==> config.mk <==
export PLATFORM = asap7
export DESIGN_NAME = mult_div_unit
export DESIGN_NICKNAME = d
export VERILOG_FILES = /design/src/rtl/mdu_pkg.sv /design/src/rtl/mdu_iter_core.sv /design/src/rtl/mult_div_unit.sv
export SDC_FILE = /design/constraint.sdc
export NUM_CORES = 1
export LEC_CHECK = 0
export BUFFER_PORTS_ARGS = -buffer_cell BUFx2_ASAP7_75t_R
export CORE_MARGIN = 1
export CORE_UTILIZATION = 50
export CORNER = TC
export DETAILED_ROUTE_END_ITERATION = 12
export GPL_TIMING_DRIVEN = 0
export HOLD_SLACK_MARGIN = 15.0
export PLACE_DENSITY = 0.69
export SYNTH_ARGS = -nofsm -noshare
export SYNTH_HDL_FRONTEND = slang
export SYNTH_HIERARCHICAL = 1
export SYNTH_MINIMUM_KEEP_SIZE = 0
export SYNTH_SLANG_ARGS = --single-unit
==> constraint.sdc <==
# times in ps, capacitances in fF
create_clock -name clk -period 1520 [get_ports clk]
set_input_delay 76 -clock clk [delete_from_list [all_inputs] [get_ports clk]]
set_output_delay 76 -clock clk [all_outputs]
set_load 2 [all_outputs]
==> src/rtl/mdu_pkg.sv <==
// Shared op codes, FSM encodings and iteration constants for the multiply/divide unit.
package mdu_pkg;

    localparam logic [2:0] OP_MULT  = 3'd0;
    localparam logic [2:0] OP_MULTU = 3'd1;
    localparam logic [2:0] OP_DIV   = 3'd2;
    localparam logic [2:0] OP_DIVU  = 3'd3;
    localparam logic [2:0] OP_MTHI  = 3'd4;
    localparam logic [2:0] OP_MTLO  = 3'd5;

    localparam logic [1:0] ST_IDLE = 2'd0;
    localparam logic [1:0] ST_RUN  = 2'd1;
    localparam logic [1:0] ST_FIX  = 2'd2;

    localparam int unsigned ITER_COUNT = 32;
    localparam logic [4:0]  LAST_ITER  = 5'(ITER_COUNT - 1);

    function automatic logic [31:0] neg32(input logic [31:0] v, input logic en);
        return en ? (32'd0 - v) : v;
    endfunction

endpackage

==> src/rtl/mdu_iter_core.sv <==
// One-bit-per-cycle datapath: shift-add multiply and restoring shift-subtract divide.
module mdu_iter_core
    import mdu_pkg::*;
(
    input  logic        clk,
    input  logic        rst_n,
    input  logic        i_load,
    input  logic        i_step,
    input  logic [31:0] i_a,
    input  logic [31:0] i_b,
    output logic [63:0] o_prod,
    output logic [31:0] o_quot,
    output logic [31:0] o_rem,
    output logic        o_last
);

    logic [63:0] r_acc;
    logic [31:0] r_mcand;
    logic [31:0] r_quot;
    logic [31:0] r_rem;
    logic [4:0]  r_cnt;

    logic [32:0] w_sum;
    logic [32:0] w_trial;

    // Upper half plus a carry bit; the low half holds the multiplier being consumed LSB first.
    assign w_sum   = {1'b0, r_acc[63:32]} + (r_acc[0] ? {1'b0, r_mcand} : 33'd0);
    assign w_trial = {r_rem, r_quot[31]} - {1'b0, r_mcand};

    // Both datapaths step every cycle; the top picks the one matching the latched op.
    always_ff @(posedge clk or negedge rst_n) begin
        if (!rst_n) begin
            r_acc   <= '0;
            r_mcand <= '0;
            r_quot  <= '0;
            r_rem   <= '0;
            r_cnt   <= '0;
        end else if (i_load) begin
            r_acc   <= {32'd0, i_a};
            r_mcand <= i_b;
            r_quot  <= i_a;
            r_rem   <= '0;
            r_cnt   <= '0;
        end else if (i_step) begin
            r_acc <= {w_sum, r_acc[31:1]};
            if (!w_trial[32]) begin
                r_rem  <= w_trial[31:0];
                r_quot <= {r_quot[30:0], 1'b1};
            end else begin
                r_rem  <= {r_rem[30:0], r_quot[31]};
                r_quot <= {r_quot[30:0], 1'b0};
            end
            r_cnt <= r_cnt + 5'd1;
        end
    end

    assign o_prod = r_acc;
    assign o_quot = r_quot;
    assign o_rem  = r_rem;
    assign o_last = (r_cnt == LAST_ITER);

endmodule

==> src/rtl/mult_div_unit.sv <==
// Iterative MIPS multiply/divide unit with HI/LO. Define MDU_FAST_MULT_EN for a
// single-cycle combinational multiply; divide always iterates.
module mult_div_unit
    import mdu_pkg::*;
#(
    parameter int unsigned WIDTH = 32
) (
    input  logic             clk,
    input  logic             rst_n,
    input  logic             Start,
    input  logic [2:0]       Op,
    input  logic [WIDTH-1:0] Operand_A,
    input  logic [WIDTH-1:0] Operand_B,
    output logic             Busy,
    output logic             Done,
    output logic [WIDTH-1:0] HI,
    output logic [WIDTH-1:0] LO
);

    logic [1:0]  r_state;
    logic [1:0]  w_state_d;
    logic        r_done;
    logic        r_is_div;
    logic        r_neg_q;
    logic        r_neg_r;
    logic        r_div_zero;
    logic [31:0] r_raw_a;
    logic [31:0] r_hi;
    logic [31:0] r_lo;

    logic        w_accept;
    logic        w_is_arith;
    logic        w_is_div;
    logic        w_signed;
    logic        w_a_neg;
    logic        w_b_neg;
    logic [31:0] w_abs_a;
    logic [31:0] w_abs_b;
    logic        w_fast;
    logic        w_launch;
    logic        w_last;
    logic [63:0] w_prod;
    logic [31:0] w_quot;
    logic [31:0] w_rem;
    logic [63:0] w_prod_fix;

    assign w_accept   = Start && (r_state == ST_IDLE);
    assign w_is_arith = ~Op[2];
    assign w_is_div   = Op[1];
    assign w_signed   = ~Op[0];
    assign w_a_neg    = w_signed & Operand_A[31];
    assign w_b_neg    = w_signed & Operand_B[31];
    assign w_abs_a    = neg32(Operand_A, w_a_neg);
    assign w_abs_b    = neg32(Operand_B, w_b_neg);

`ifdef MDU_FAST_MULT_EN
    logic [63:0] w_fast_mag;
    logic [63:0] w_fast_prod;

    assign w_fast      = w_accept & w_is_arith & ~w_is_div;
    assign w_fast_mag  = {32'd0, w_abs_a} * {32'd0, w_abs_b};
    assign w_fast_prod = (w_a_neg ^ w_b_neg) ? (64'd0 - w_fast_mag) : w_fast_mag;
`else
    assign w_fast = 1'b0;
`endif

    assign w_launch = w_accept & w_is_arith & ~w_fast;

    mdu_iter_core u_core (
        .clk    (clk),
        .rst_n  (rst_n),
        .i_load (w_launch),
        .i_step (r_state == ST_RUN),
        .i_a    (w_abs_a),
        .i_b    (w_abs_b),
        .o_prod (w_prod),
        .o_quot (w_quot),
        .o_rem  (w_rem),
        .o_last (w_last)
    );

    assign w_prod_fix = r_neg_q ? (64'd0 - w_prod) : w_prod;

    always_comb begin
        w_state_d = r_state;
        case (r_state)
            ST_IDLE: if (w_launch) w_state_d = ST_RUN;
            ST_RUN:  if (w_last) w_state_d = ST_FIX;
            ST_FIX:  w_state_d = ST_IDLE;
            default: w_state_d = ST_IDLE;
        endcase
    end

    always_ff @(posedge clk or negedge rst_n) begin
        if (!rst_n) begin
            r_state    <= ST_IDLE;
            r_done     <= 1'b0;
            r_is_div   <= 1'b0;
            r_neg_q    <= 1'b0;
            r_neg_r    <= 1'b0;
            r_div_zero <= 1'b0;
            r_raw_a    <= '0;
            r_hi       <= '0;
            r_lo       <= '0;
        end else begin
            r_state <= w_state_d;
            r_done  <= (r_state == ST_FIX) | w_fast;
            if (w_launch) begin
                r_is_div   <= w_is_div;
                r_neg_q    <= w_a_neg ^ w_b_neg;
                r_neg_r    <= w_a_neg;
                r_div_zero <= w_is_div && (Operand_B == 32'd0);
                r_raw_a    <= Operand_A;
            end
            if (r_state == ST_FIX) begin
                if (r_is_div && r_div_zero) begin
                    r_lo <= 32'hFFFF_FFFF;
                    r_hi <= r_raw_a;
                end else if (r_is_div) begin
                    r_lo <= neg32(w_quot, r_neg_q);
                    r_hi <= neg32(w_rem, r_neg_r);
                end else begin
                    r_hi <= w_prod_fix[63:32];
                    r_lo <= w_prod_fix[31:0];
                end
            end else if (w_accept && Op == OP_MTHI) begin
                r_hi <= Operand_A;
            end else if (w_accept && Op == OP_MTLO) begin
                r_lo <= Operand_A;
            end
`ifdef MDU_FAST_MULT_EN
            if (w_fast) begin
                r_hi <= w_fast_prod[63:32];
                r_lo <= w_fast_prod[31:0];
            end
`endif
        end
    end

    assign Busy = (r_state != ST_IDLE);
    assign Done = r_done;
    assign HI   = r_hi;
    assign LO   = r_lo;

endmodule

==> results of run 1 <==
==> critical path, cell delays in order (launching register included) <==
cell and delay, ps:
DFFASRHQNx1 72, BUFx2 46, BUFx2 55, BUFx2 53
BUFx2 51, BUFx2 54, OR2x2 34, FAx1 23
INVx1 26, AO21x1 23, AO221x1 29, AO31x2 35
AOI211x1 27, OA211x2 45, OR2x2 31, OR4x1 42
NAND3x1 18
==> state kept, by name, summed over array words and instances, names as in the netlist, 2 cells and up <==
| register | cells |
|---|---|
| r_raw_a | 32 |
| u_core/o_quot | 32 |
| r_state | 2 |
| HI | 32 |
| u_core/r_mcand | 32 |
| u_core/r_cnt | 5 |
| u_core/o_rem | 32 |
| u_core/o_prod | 64 |
| LO | 32 |
==> area by class of cell <==
type                       count  area share
buffer                       200      0.0371
clock buffer                  24      0.0162
clock inverter                 8     0.00262
inverter                     275      0.0303
multi-input combinational   2134       0.585
sequential                   268       0.254
tap                          248      0.0181
tie                          268      0.0293
timing repair buffer         136      0.0278
==> metrics by stage <==
| stage | hold WS, ps | instance area (µm²) |
|---|---|---|
| final | 19.9 | 400 |
| after global placement | 57.6 | 391 |
| after floorplan | 54.8 | 374 |
| after CTS | 17.0 | 400 |
| after global routing | 16.8 | 400 |
| after detailed placement | 57.4 | 392 |
==> cells by family after synthesis <==
group	count (synthesis)
XOR/XNOR	269
adder cells (fa/ha/maj)	36
AO/OA/AOI/OAI	864
buffers and inverters	475
AND/OR/NAND/NOR	965
other	2
flip-flops	268
==> where the power goes <==
group	leakage [nW]	total (W)	internal [W]	switching [W]
Combinational	225	0.00168	0.000818	0.000861
Clock	11.0	0.000177	0.0000920	0.0000850
Sequential	47.4	0.000457	0.000369	0.0000881
Total	283	0.00231	0.00128	0.00103
==> Yosys cell counts (4+ instances only) <==
cell	count
AO21x1	282
INVx1	270
DFFASRHQNx1	268
BUFx2	186
NAND2x1	180
XNOR2x2	170
OR3x1	157
NOR2x1	143
OA211x2	139
AND2x2	133
OA21x2	118
XOR2x2	97
AND3x1	89
OR4x1	86
OR2x2	81
OAI21x1	71
AO32x1	59
AOI21x1	49
OR5x1	41
AO221x1	38
AO22x1	37
MAJx2	34
AND4x1	30
NOR3x1	15
BUFx3	13
AOI211x1	12
AOI22x1	10
OA31x2	10
OA22x2	9
AO31x2	8
OAI22x1	8
AO211x2	5
INVx2	5
AND5x1	4
NAND3x1	4
==> timing repair <==
action                                 4_1_cts  5_1_grt
resized for setup                            0        0
endpoints found under the hold margin       52        0
hold buffers                                 4        0
setup buffers                                0        0
==> final timing paths <==
path                                                  end  cells after the start  slack [ps]
max                         u_core/o_prod[57]$_DFFE_PN0P_                     16         813
min                                r_raw_a[2]$_DFFE_PN0P_                      3          20
max reg2reg                 u_core/o_prod[57]$_DFFE_PN0P_                     16         813
min reg2reg                            HI[22]$_DFFE_PN0P_                      1          57
max in group asynchronous  u_core/r_mcand[22]$_DFFE_PN0P_                      5        1309
min in group clk                  r_raw_a[24]$_DFFE_PN0P_                      2          20
==> routing by layer <==
layer	wire, µm	GRT usage	up-vias
M5	362	0.0305	12
M3	5590	0.332	3154
M2	3750	0.378	17300
M7	0	0	-
M1	-	-	10700
M6	12	0	2
M4	1900	0.0442	297
==> summary.md, run 1 <==
| Metric | Value |
|---|---|
| Final nets | `3373` |
| CTS max path bufs | `3` |
| Port bufs | `129` |
| Pwr Density | `5790 nW/µm²` |
| Slew HR | `0.349` |
| Via-to-Cell Ratio | `8.83` |
| Main flop type after synthesis | `DFFASRHQNx1` |
| Top-area cell type share of the netlist area | `0.280` |
| Critical Setup Path Class | `reg2reg` |
| Vias | `31500` |
| H-tree levels | `1` |
| Worst Tran Pin Value | `208 ps` |
| Row count | `99` |
| Die area | `837 µm²` |
| Diodes inserted | `0` |
| Setup_tns | `0 ps` |
| Element type at the critical path end | `register` |
| Final setup violation count | `0` |
| Dpl hpwl | `9.30 mm` |
| Global-route wire length before repair | `16.5 mm` |
| Max-slew violations | `0` |
| DRC errors left | `0` |
| Share of cells above drive strength 1 | `0.358` |
| Worst Slack Setup Final | `813 ps` |
| Critical path required time | `1588 ps` |
| Final non-filler cell total | `3561` |
| Max-Cap Viols | `0` |
| Die Y-Extent | `28.9 µm` |
| Commonest non-fill, non-tap cell in the layout | `BUFx2` |
| Multi-input gate area | `234 µm²` |
| Xor/xnor share of the synthesized area | `0.119` |
| Setup crit start kind | `register` |
| Clock Skew | `9.50 ps` |
| Die W | `28.9 µm` |
| Crit path launch | `u_core/o_prod[0]$_DFFE_PN0P_` |
| Post-route antenna net violation count | `0` |
| Total power | `0.00231 W` |
| Compound-cell area share of the yosys netlist | `0.267` |
| Io pins | `136` |
| Adder-Cell Fraction of Synth Area | `0.0134` |
| GR Overflow Total | `0` |
| Fin crit period | `707 ps` |
| GRT Util Overall | `0.161` |
| Placeable Area | `719 µm²` |
| Post-synth ARST share | `1.00` |
| Avg WL per Cell | `3.26 µm` |
| Placed cells | `3525` |
| Pleak | `283 nW` |
| Status | `completed` |
| Synthesized area | `362 µm²` |
| Largest net degree at the start of global routing | `78` |
| Commonest non-fill, non-tap cells in the layout | `BUFx2 (319), AO21x1 (282), INVx1 (270), DFFASRHQNx1 (268), TIEHIx1 (268)` |
| Skew-Pair Late Insertion Delay | `92 ps` |
| Setup WS pre-CTS | `828 ps` |
| Crit Path Max Fanout | `10` |
| Syn Area/Cell | `0.126 µm²` |
| Hold WC Path Type | `in2async` |
| Arrival @ worst endpoint | `774 ps` |
| Number of synthesized register bits | `268` |
| Drt total wl | `11.6 mm` |
| Simple-Gate Fraction of Synth Area | `0.245` |
| CTS tree | `built` |
| Fin util | `0.556` |
| Tcrit/Tclk final | `0.465` |
| Synthesis warning total | `33` |
| Root buffer cell | `BUFx8` |
| Final Hold Violating Endpoints | `0` |
| Synth-to-Final Area Change | `10.3%` |
| Initial DRT Pass Iterations | `5` |
| Main combinational cell family by area after synthesis | `compound AO/OA/AOI/OAI gates` |
| Clock sinks | `268` |
| RSZ-0062 raised after global routing | `false` |
| Netlist cell types | `45` |
| Clk slew on worst S/H paths | `18 ps` |
| Starting Density | `0.504` |
| VDD IR max | `2080 µV` |
| Iter 0 DRT Violations | `921` |
| Cell taking the most area after synthesis | `DFFASRHQNx1` |
| TritonCTS Buffers | `18` |
| Reg area | `102 µm²` |
| Top post-synthesis cells by area | `DFFASRHQNx1 (28%), XNOR2x2 (7.5%), AO21x1 (6.8%)` |
| Post-synthesis cell count | `2879` |
| Post-synthesis sequential area ratio | `0.280` |
| Worst r2r src | `u_core/o_prod[0]$_DFFE_PN0P_` |
| Filler cells | `3858` |
| Number of global-route vias before repair | `26900` |
| FMAX | `1410 MHz` |
| Routability cong. | `0.659` |
Power figures use the tool's default switching activity.
==> run 2: changes to the inputs <==
--- a/config.mk
+++ b/config.mk
@@ -12,7 +12,7 @@
 export DETAILED_ROUTE_END_ITERATION = 12
 export GPL_TIMING_DRIVEN = 0
 export HOLD_SLACK_MARGIN = 15.0
-export PLACE_DENSITY = 0.69
+export PLACE_DENSITY = 0.72
 export SYNTH_ARGS = -nofsm -noshare
 export SYNTH_HDL_FRONTEND = slang
 export SYNTH_HIERARCHICAL = 1
==> constraint.sdc (replaced) <==
# times in ps, capacitances in fF
create_clock -name clk -period 630 [get_ports clk]
set_input_delay 31.5 -clock clk [delete_from_list [all_inputs] [get_ports clk]]
set_output_delay 31.5 -clock clk [all_outputs]
set_load 2 [all_outputs]
==> run 2 against run 1 <==
  * Worst hold slack got worse by 2.5 ps
  * Clock skew up 1.6 ps
  * Cell count is 4.7% higher
  * Die area is the same
  * Critical path type unchanged
  * Largest cell class unchanged
  * Largest power group unchanged
==> summary.md, run 2 (synthesis gave the netlist of run 1 again) <==
| Metric | Value |
|---|---|
| Avg WL per Cell | `3.16 µm` |
| Critical Setup Path Class | `reg2reg` |
| FMAX | `1660 MHz` |
| Initial DRT Pass Iterations | `7` |
| Final Hold Violating Endpoints | `0` |
| DRC errors left | `0` |
| Setup_tns | `0 ps` |
| Root buffer cell | `BUFx8` |
| Crit Path Max Fanout | `19` |
| Die area | `837 µm²` |
| Final nets | `3542` |
| Hold WC Path Type | `in2async` |
| Placed cells | `3524` |
| Commonest non-fill, non-tap cell in the layout | `BUFx2` |
| VDD IR max | `5870 µV` |
| Global-route wire length before repair | `16.8 mm` |
| Routed wl M4 | `2.01 mm` |
| Final non-filler cell total | `3727` |
| Io pins | `136` |
| GRT Util Overall | `0.163` |
| Worst r2r src | `u_core/o_prod[0]$_DFFE_PN0P_` |
| Filler cells | `3817` |
| Clock Skew | `11.1 ps` |
| Diodes inserted | `0` |
| Drt total wl | `11.8 mm` |
| H-tree levels | `1` |
| Vias | `32400` |
| Critical path required time | `699 ps` |
| Dpl hpwl | `9.16 mm` |
| Placeable Area | `719 µm²` |
| Clock sinks | `268` |
| Port bufs | `129` |
| M3 Wirelength | `5.70 mm` |
| Arrival @ worst endpoint | `671 ps` |
| Post-route antenna net violation count | `0` |
| Max-Cap Viols | `0` |
| Post-route M2 wirelength | `3.65 mm` |
| Setup crit start kind | `register` |
| Element type at the critical path end | `register` |
| RSZ-0062 raised after global routing | `false` |
| Max-slew violations | `0` |
| Starting Density | `0.504` |
| Setup Buffers After CTS | `0` |
| CTS tree | `built` |
| Tcrit/Tclk final | `0.956` |
| FF-to-FF setup slack | `28 ps` |
| GR Overflow Total | `0` |
| Number of global-route vias before repair | `27800` |
| Die Y-Extent | `28.9 µm` |
| Die W | `28.9 µm` |
| Setup WS pre-CTS | `-58.8 ps` |
| Slew HR | `0.301` |
| Largest net degree at the start of global routing | `96` |
| Skew-Pair Late Insertion Delay | `95 ps` |
| Share of cells above drive strength 1 | `0.389` |
| Total power | `0.00563 W` |
| CTS max path bufs | `3` |
| Clk slew on worst S/H paths | `15 ps` |
| Commonest non-fill, non-tap cells in the layout | `BUFx2 (486), AO21x1 (282), INVx1 (270), DFFASRHQNx1 (268), TIEHIx1 (268)` |
| Pleak | `294 nW` |
| Via-to-Cell Ratio | `8.69` |
| Status | `completed` |
| Routability cong. | `0.661` |
| Worst Tran Pin Value | `224 ps` |
| Pwr Density | `13700 nW/µm²` |
| Fin crit period | `602 ps` |
| Worst hold margin | `17.4 ps` |
| Worst Slack Setup Final | `27.6 ps` |
| Max reg flops | `64` |
| Synth-to-Final Area Change | `13.6%` |
| Final setup violation count | `0` |
| R2r endpoint | `u_core/o_prod[57]$_DFFE_PN0P_` |
| TritonCTS Buffers | `18` |
| Row count | `99` |
| Iter 0 DRT Violations | `869` |
| Worst R2R Path Depth | `14` |
## run 2: cell types whose count changed in the layout (fill, tap and decap cells not counted), sizes merged
cell / delta
CKINVDC: +1
INV: -3
BUF: +168
## run 2: through the flow
stage | util | area, µm²
final | 0.573 | 412
after global routing | 0.573 | 412
after CTS | 0.573 | 412
after detailed placement | 0.545 | 392
after global placement | 0.544 | 391
after floorplan | - | 374
## run 2: worst max path at each step
| stage | start | end | slack (ps) | cells after the start |
|---|---|---|---|---|
| after CTS | u_core/o_prod[0]$_DFFE_PN0P_ | u_core/o_prod[57]$_DFFE_PN0P_ | 0.7 | 15 |
| after detailed placement | u_core/o_prod[0]$_DFFE_PN0P_ | u_core/o_prod[57]$_DFFE_PN0P_ | -59 | 16 |
| final | u_core/o_prod[0]$_DFFE_PN0P_ | u_core/o_prod[57]$_DFFE_PN0P_ | 28 | 14 |
| after floorplan | u_core/o_prod[0]$_DFFE_PN0P_ | u_core/o_prod[57]$_DFFE_PN0P_ | 43 | 16 |
| after global placement | u_core/o_prod[0]$_DFFE_PN0P_ | u_core/o_prod[57]$_DFFE_PN0P_ | -58 | 16 |
| after global routing | u_core/o_prod[0]$_DFFE_PN0P_ | u_core/o_prod[57]$_DFFE_PN0P_ | 20 | 14 |
## run 2: cell type report
cell class	count	area, µm²	share of cell area
Multi-Input combinational cell	2134	234	0.568
Sequential cell	268	102	0.247
Timing Repair Buffer	307	23.3	0.0566
Buffer	198	14.8	0.0358
Inverter	275	12.1	0.0294
Tie cell	268	11.7	0.0285
Tap cell	248	7.23	0.0176
Clock buffer	23	6.28	0.0153
Clock inverter	6	1.09	0.00265
## run 2: worst max-delay path, cell delays in order (launching register included)
cell and delay [ps]:
DFFASRHQNx1 75, BUFx4f 44, BUFx2 49, BUFx3 48, OR2x2 36, FAx1 23, INVx1 28, AO21x1 23
AO221x1 29, AO31x2 35, AOI211x1 25, OA211x2 44, OR2x2 32, OR4x1 43, NAND3x1 18
## run 2: power by group
part | internal (W) | total (W) | switching (W)
logic | 0.00201 | 0.00410 | 0.00210
registers | 0.000891 | 0.00110 | 0.000213
clock network | 0.000216 | 0.000419 | 0.000203
total | 0.00311 | 0.00563 | 0.00251
## run 2: metal layers
layer | part of all wire | vias to the layer above | track usage
M4 | 0.17 | 320 | 0.0484
M3 | 0.48 | 3445 | 0.336
M6 | 0.00042 | 2 | 0.000222
M2 | 0.31 | 17600 | 0.376
M7 | 0.00042 | - | 0.000602
M1 | - | 11100 | -
M5 | 0.034 | 10 | 0.0358
## run 2: repair_timing
action | CTS | global route
endpoints found under the setup margin | 10 | 7
pin swaps | 0 | 0
hold buffers | 175 | 1
endpoints found under the hold margin | 285 | 1
==> run 3: changes to the inputs <==
--- a/config.mk
+++ b/config.mk
@@ -12,7 +12,7 @@
 export DETAILED_ROUTE_END_ITERATION = 12
 export GPL_TIMING_DRIVEN = 0
 export HOLD_SLACK_MARGIN = 15.0
-export PLACE_DENSITY = 0.72
+export PLACE_DENSITY = 0.8
 export SYNTH_ARGS = -nofsm -noshare
 export SYNTH_HDL_FRONTEND = slang
 export SYNTH_HIERARCHICAL = 1
==> run 3 against run 2 <==
  * Worst hold slack better by 1.4 ps
  * Non-clock buffer count increased by 7
  * Count of clock-buffer cells in the layout fell by 4
  * Register-to-register slack worse by 9 ps
  * Cell count increased by 0.27%
  * Power is 0.35% lower
  * Die area is the same
  * Worst setup slack got worse by 8.8 ps
  * Critical path depth did not move
  * Critical path type unchanged
  * Largest power group unchanged
==> summary.md, run 3 (synthesis gave the netlist of run 1 again) <==
| Metric | Value |
|---|---|
| Number of global-route vias before repair | `27300` |
| FMAX | `1640 MHz` |
| Design area | `413 µm²` |
| Fin crit period | `611 ps` |
| VDD IR max | `6020 µV` |
| Setup Buffers After CTS | `0` |
| Status | `completed` |
| Initial DRT Pass Iterations | `5` |
| Clk slew on worst S/H paths | `18 ps` |
| CTS max path bufs | `3` |
| Port bufs | `129` |
| Max-Cap Viols | `0` |
| Via-to-Cell Ratio | `8.58` |
| Final nets | `3549` |
| Hold depth | `5` |
| Commonest non-fill, non-tap cells in the layout | `BUFx2 (493), AO21x1 (282), INVx1 (270), DFFASRHQNx1 (268), TIEHIx1 (268)` |
| Avg WL per Cell | `3.02 µm` |
| GR Overflow Total | `0` |
| Share of cells above drive strength 1 | `0.391` |
| Vias | `32100` |
| Hold endpoint | `LO[4]$_DFFE_PN0P_` |
| Slew HR | `0.302` |
| R2r endpoint | `u_core/o_prod[57]$_DFFE_PN0P_` |
| CTS tree | `built` |
| Io pins | `136` |
| Global-route wire length before repair | `16.2 mm` |
| Critical path required time | `702 ps` |
| TritonCTS Buffers | `18` |
| RSZ-0062 raised after global routing | `false` |
| Worst r2r src | `u_core/o_prod[0]$_DFFE_PN0P_` |
| Starting Density | `0.504` |
| Placeable Area | `719 µm²` |
| FF-to-FF setup slack | `19 ps` |
| Synth-to-Final Area Change | `14.0%` |
| Dpl hpwl | `8.70 mm` |
| Worst Tran Pin Value | `223 ps` |
| Filler cells | `3735` |
| Skew-Pair Late Insertion Delay | `94 ps` |
| H-tree levels | `1` |
| Setup crit start kind | `register` |
| HP Start | `Operand_A[4]` |
| Largest net degree at the start of global routing | `99` |
| Pwr Density | `13600 nW/µm²` |
| Worst R2R Path Depth | `14` |
| Clock sinks | `268` |
| Clock Skew | `10.3 ps` |
| Die Y-Extent | `28.9 µm` |
| Post-route antenna net violation count | `0` |
| Root buffer cell | `BUFx8` |
| DP Area | `392 µm²` |
| Final Hold Violating Endpoints | `0` |
| Iter 0 DRT Violations | `829` |
| Row count | `99` |
| Max-slew violations | `0` |
| Final setup violation count | `0` |
| Tcrit/Tclk final | `0.970` |
| Element type at the critical path end | `register` |
| Commonest non-fill, non-tap cell in the layout | `BUFx2` |
| Crit Path Max Fanout | `19` |
| Pleak | `295 nW` |
| Critical Setup Path Class | `reg2reg` |
| Setup_tns | `0 ps` |
| Die area | `837 µm²` |
| Max reg flops | `64` |
| Drt total wl | `11.3 mm` |
| GRT Util Overall | `0.157` |
| DRC errors left | `0` |
| Hold WC Path Type | `in2reg` |
| Die W | `28.9 µm` |
| Diodes inserted | `0` |
| Arrival @ worst endpoint | `683 ps` |
| Routability cong. | `0.676` |
| Total power | `0.00561 W` |
[run 3: cell count changes in the layout (fill, tap and decap cells not counted), sizes merged]
| cell | before | now |
|---|---|---|
| INV | 279 | 284 |
| BUF | 528 | 531 |
| CKINVDC | 2 | 4 |
[run 3: critical path, cell delays in order, from the launching register on]
cell         delay, ps
DFFASRHQNx1         75
BUFx2               63
BUFx2               57
BUFx4f              44
OR2x2               32
FAx1                23
INVx1               27
AO21x1              23
AO221x1             29
AO31x2              35
AOI211x1            25
OA211x2             43
OR2x2               32
OR4x1               42
NAND3x1             18
[run 3: layout make-up]
type / instances / area (µm²) / area share
Timing Repair Buffer: 314 / 24.1 / 0.0583
Clock inverter: 13 / 2.17 / 0.00526
Sequential cell: 268 / 102 / 0.246
Tie cell: 268 / 11.7 / 0.0284
Tap cell: 248 / 7.23 / 0.0175
Inverter: 275 / 12.1 / 0.0293
Buffer: 198 / 14.7 / 0.0357
Multi-Input combinational cell: 2134 / 234 / 0.566
Clock buffer: 19 / 5.66 / 0.0137
[run 3: worst max path at each step]
stage	startpoint	to	slack, ps	depth (start not counted)
global route	u_core/o_prod[0]$_DFFE_PN0P_	u_core/o_prod[57]$_DFFE_PN0P_	4	14
detailed placement	u_core/o_prod[0]$_DFFE_PN0P_	u_core/o_prod[57]$_DFFE_PN0P_	-49	16
global placement	u_core/o_prod[0]$_DFFE_PN0P_	u_core/o_prod[57]$_DFFE_PN0P_	-49	16
CTS	u_core/o_prod[0]$_DFFE_PN0P_	u_core/o_prod[57]$_DFFE_PN0P_	7	15
finish	u_core/o_prod[0]$_DFFE_PN0P_	u_core/o_prod[57]$_DFFE_PN0P_	19	14
floorplan	u_core/o_prod[0]$_DFFE_PN0P_	u_core/o_prod[57]$_DFFE_PN0P_	43	16
[run 3: layer usage]
layer	wire, µm	global-route usage	part of all wire
M2	3410	0.365	0.30
M3	5410	0.322	0.48
M4	2020	0.0432	0.18
M5	396	0.0354	0.035
M6	14	0.0000739	0.0012
M7	10	0.00120	0.00089
[run 3: where the power goes]
group | switching (W) | internal, W
Combinational | 0.00207 | 0.00201
Sequential | 0.000217 | 0.000891
Clock | 0.000217 | 0.000204
[run 3: what timing repair did]
action | CTS | global route
hold buffers | 182 | 0
endpoints found under the hold margin | 394 | 0
endpoints found under the setup margin | 8 | 4
resized for setup | 2 | 0
[run 3: through the flow]
stage | cells | hold slack, ps | utilization | worst slack [ps]
after floorplan | 3145 | 10.3 | - | 43.2
after global placement | 3522 | 57.1 | 0.544 | -49.2
after detailed placement | 3525 | 39.4 | 0.546 | -49.4
after CTS | 3738 | 15.2 | 0.575 | 7.09
after global routing | 3737 | 17.3 | 0.575 | 3.82
final | 3737 | 18.8 | 0.575 | 18.8
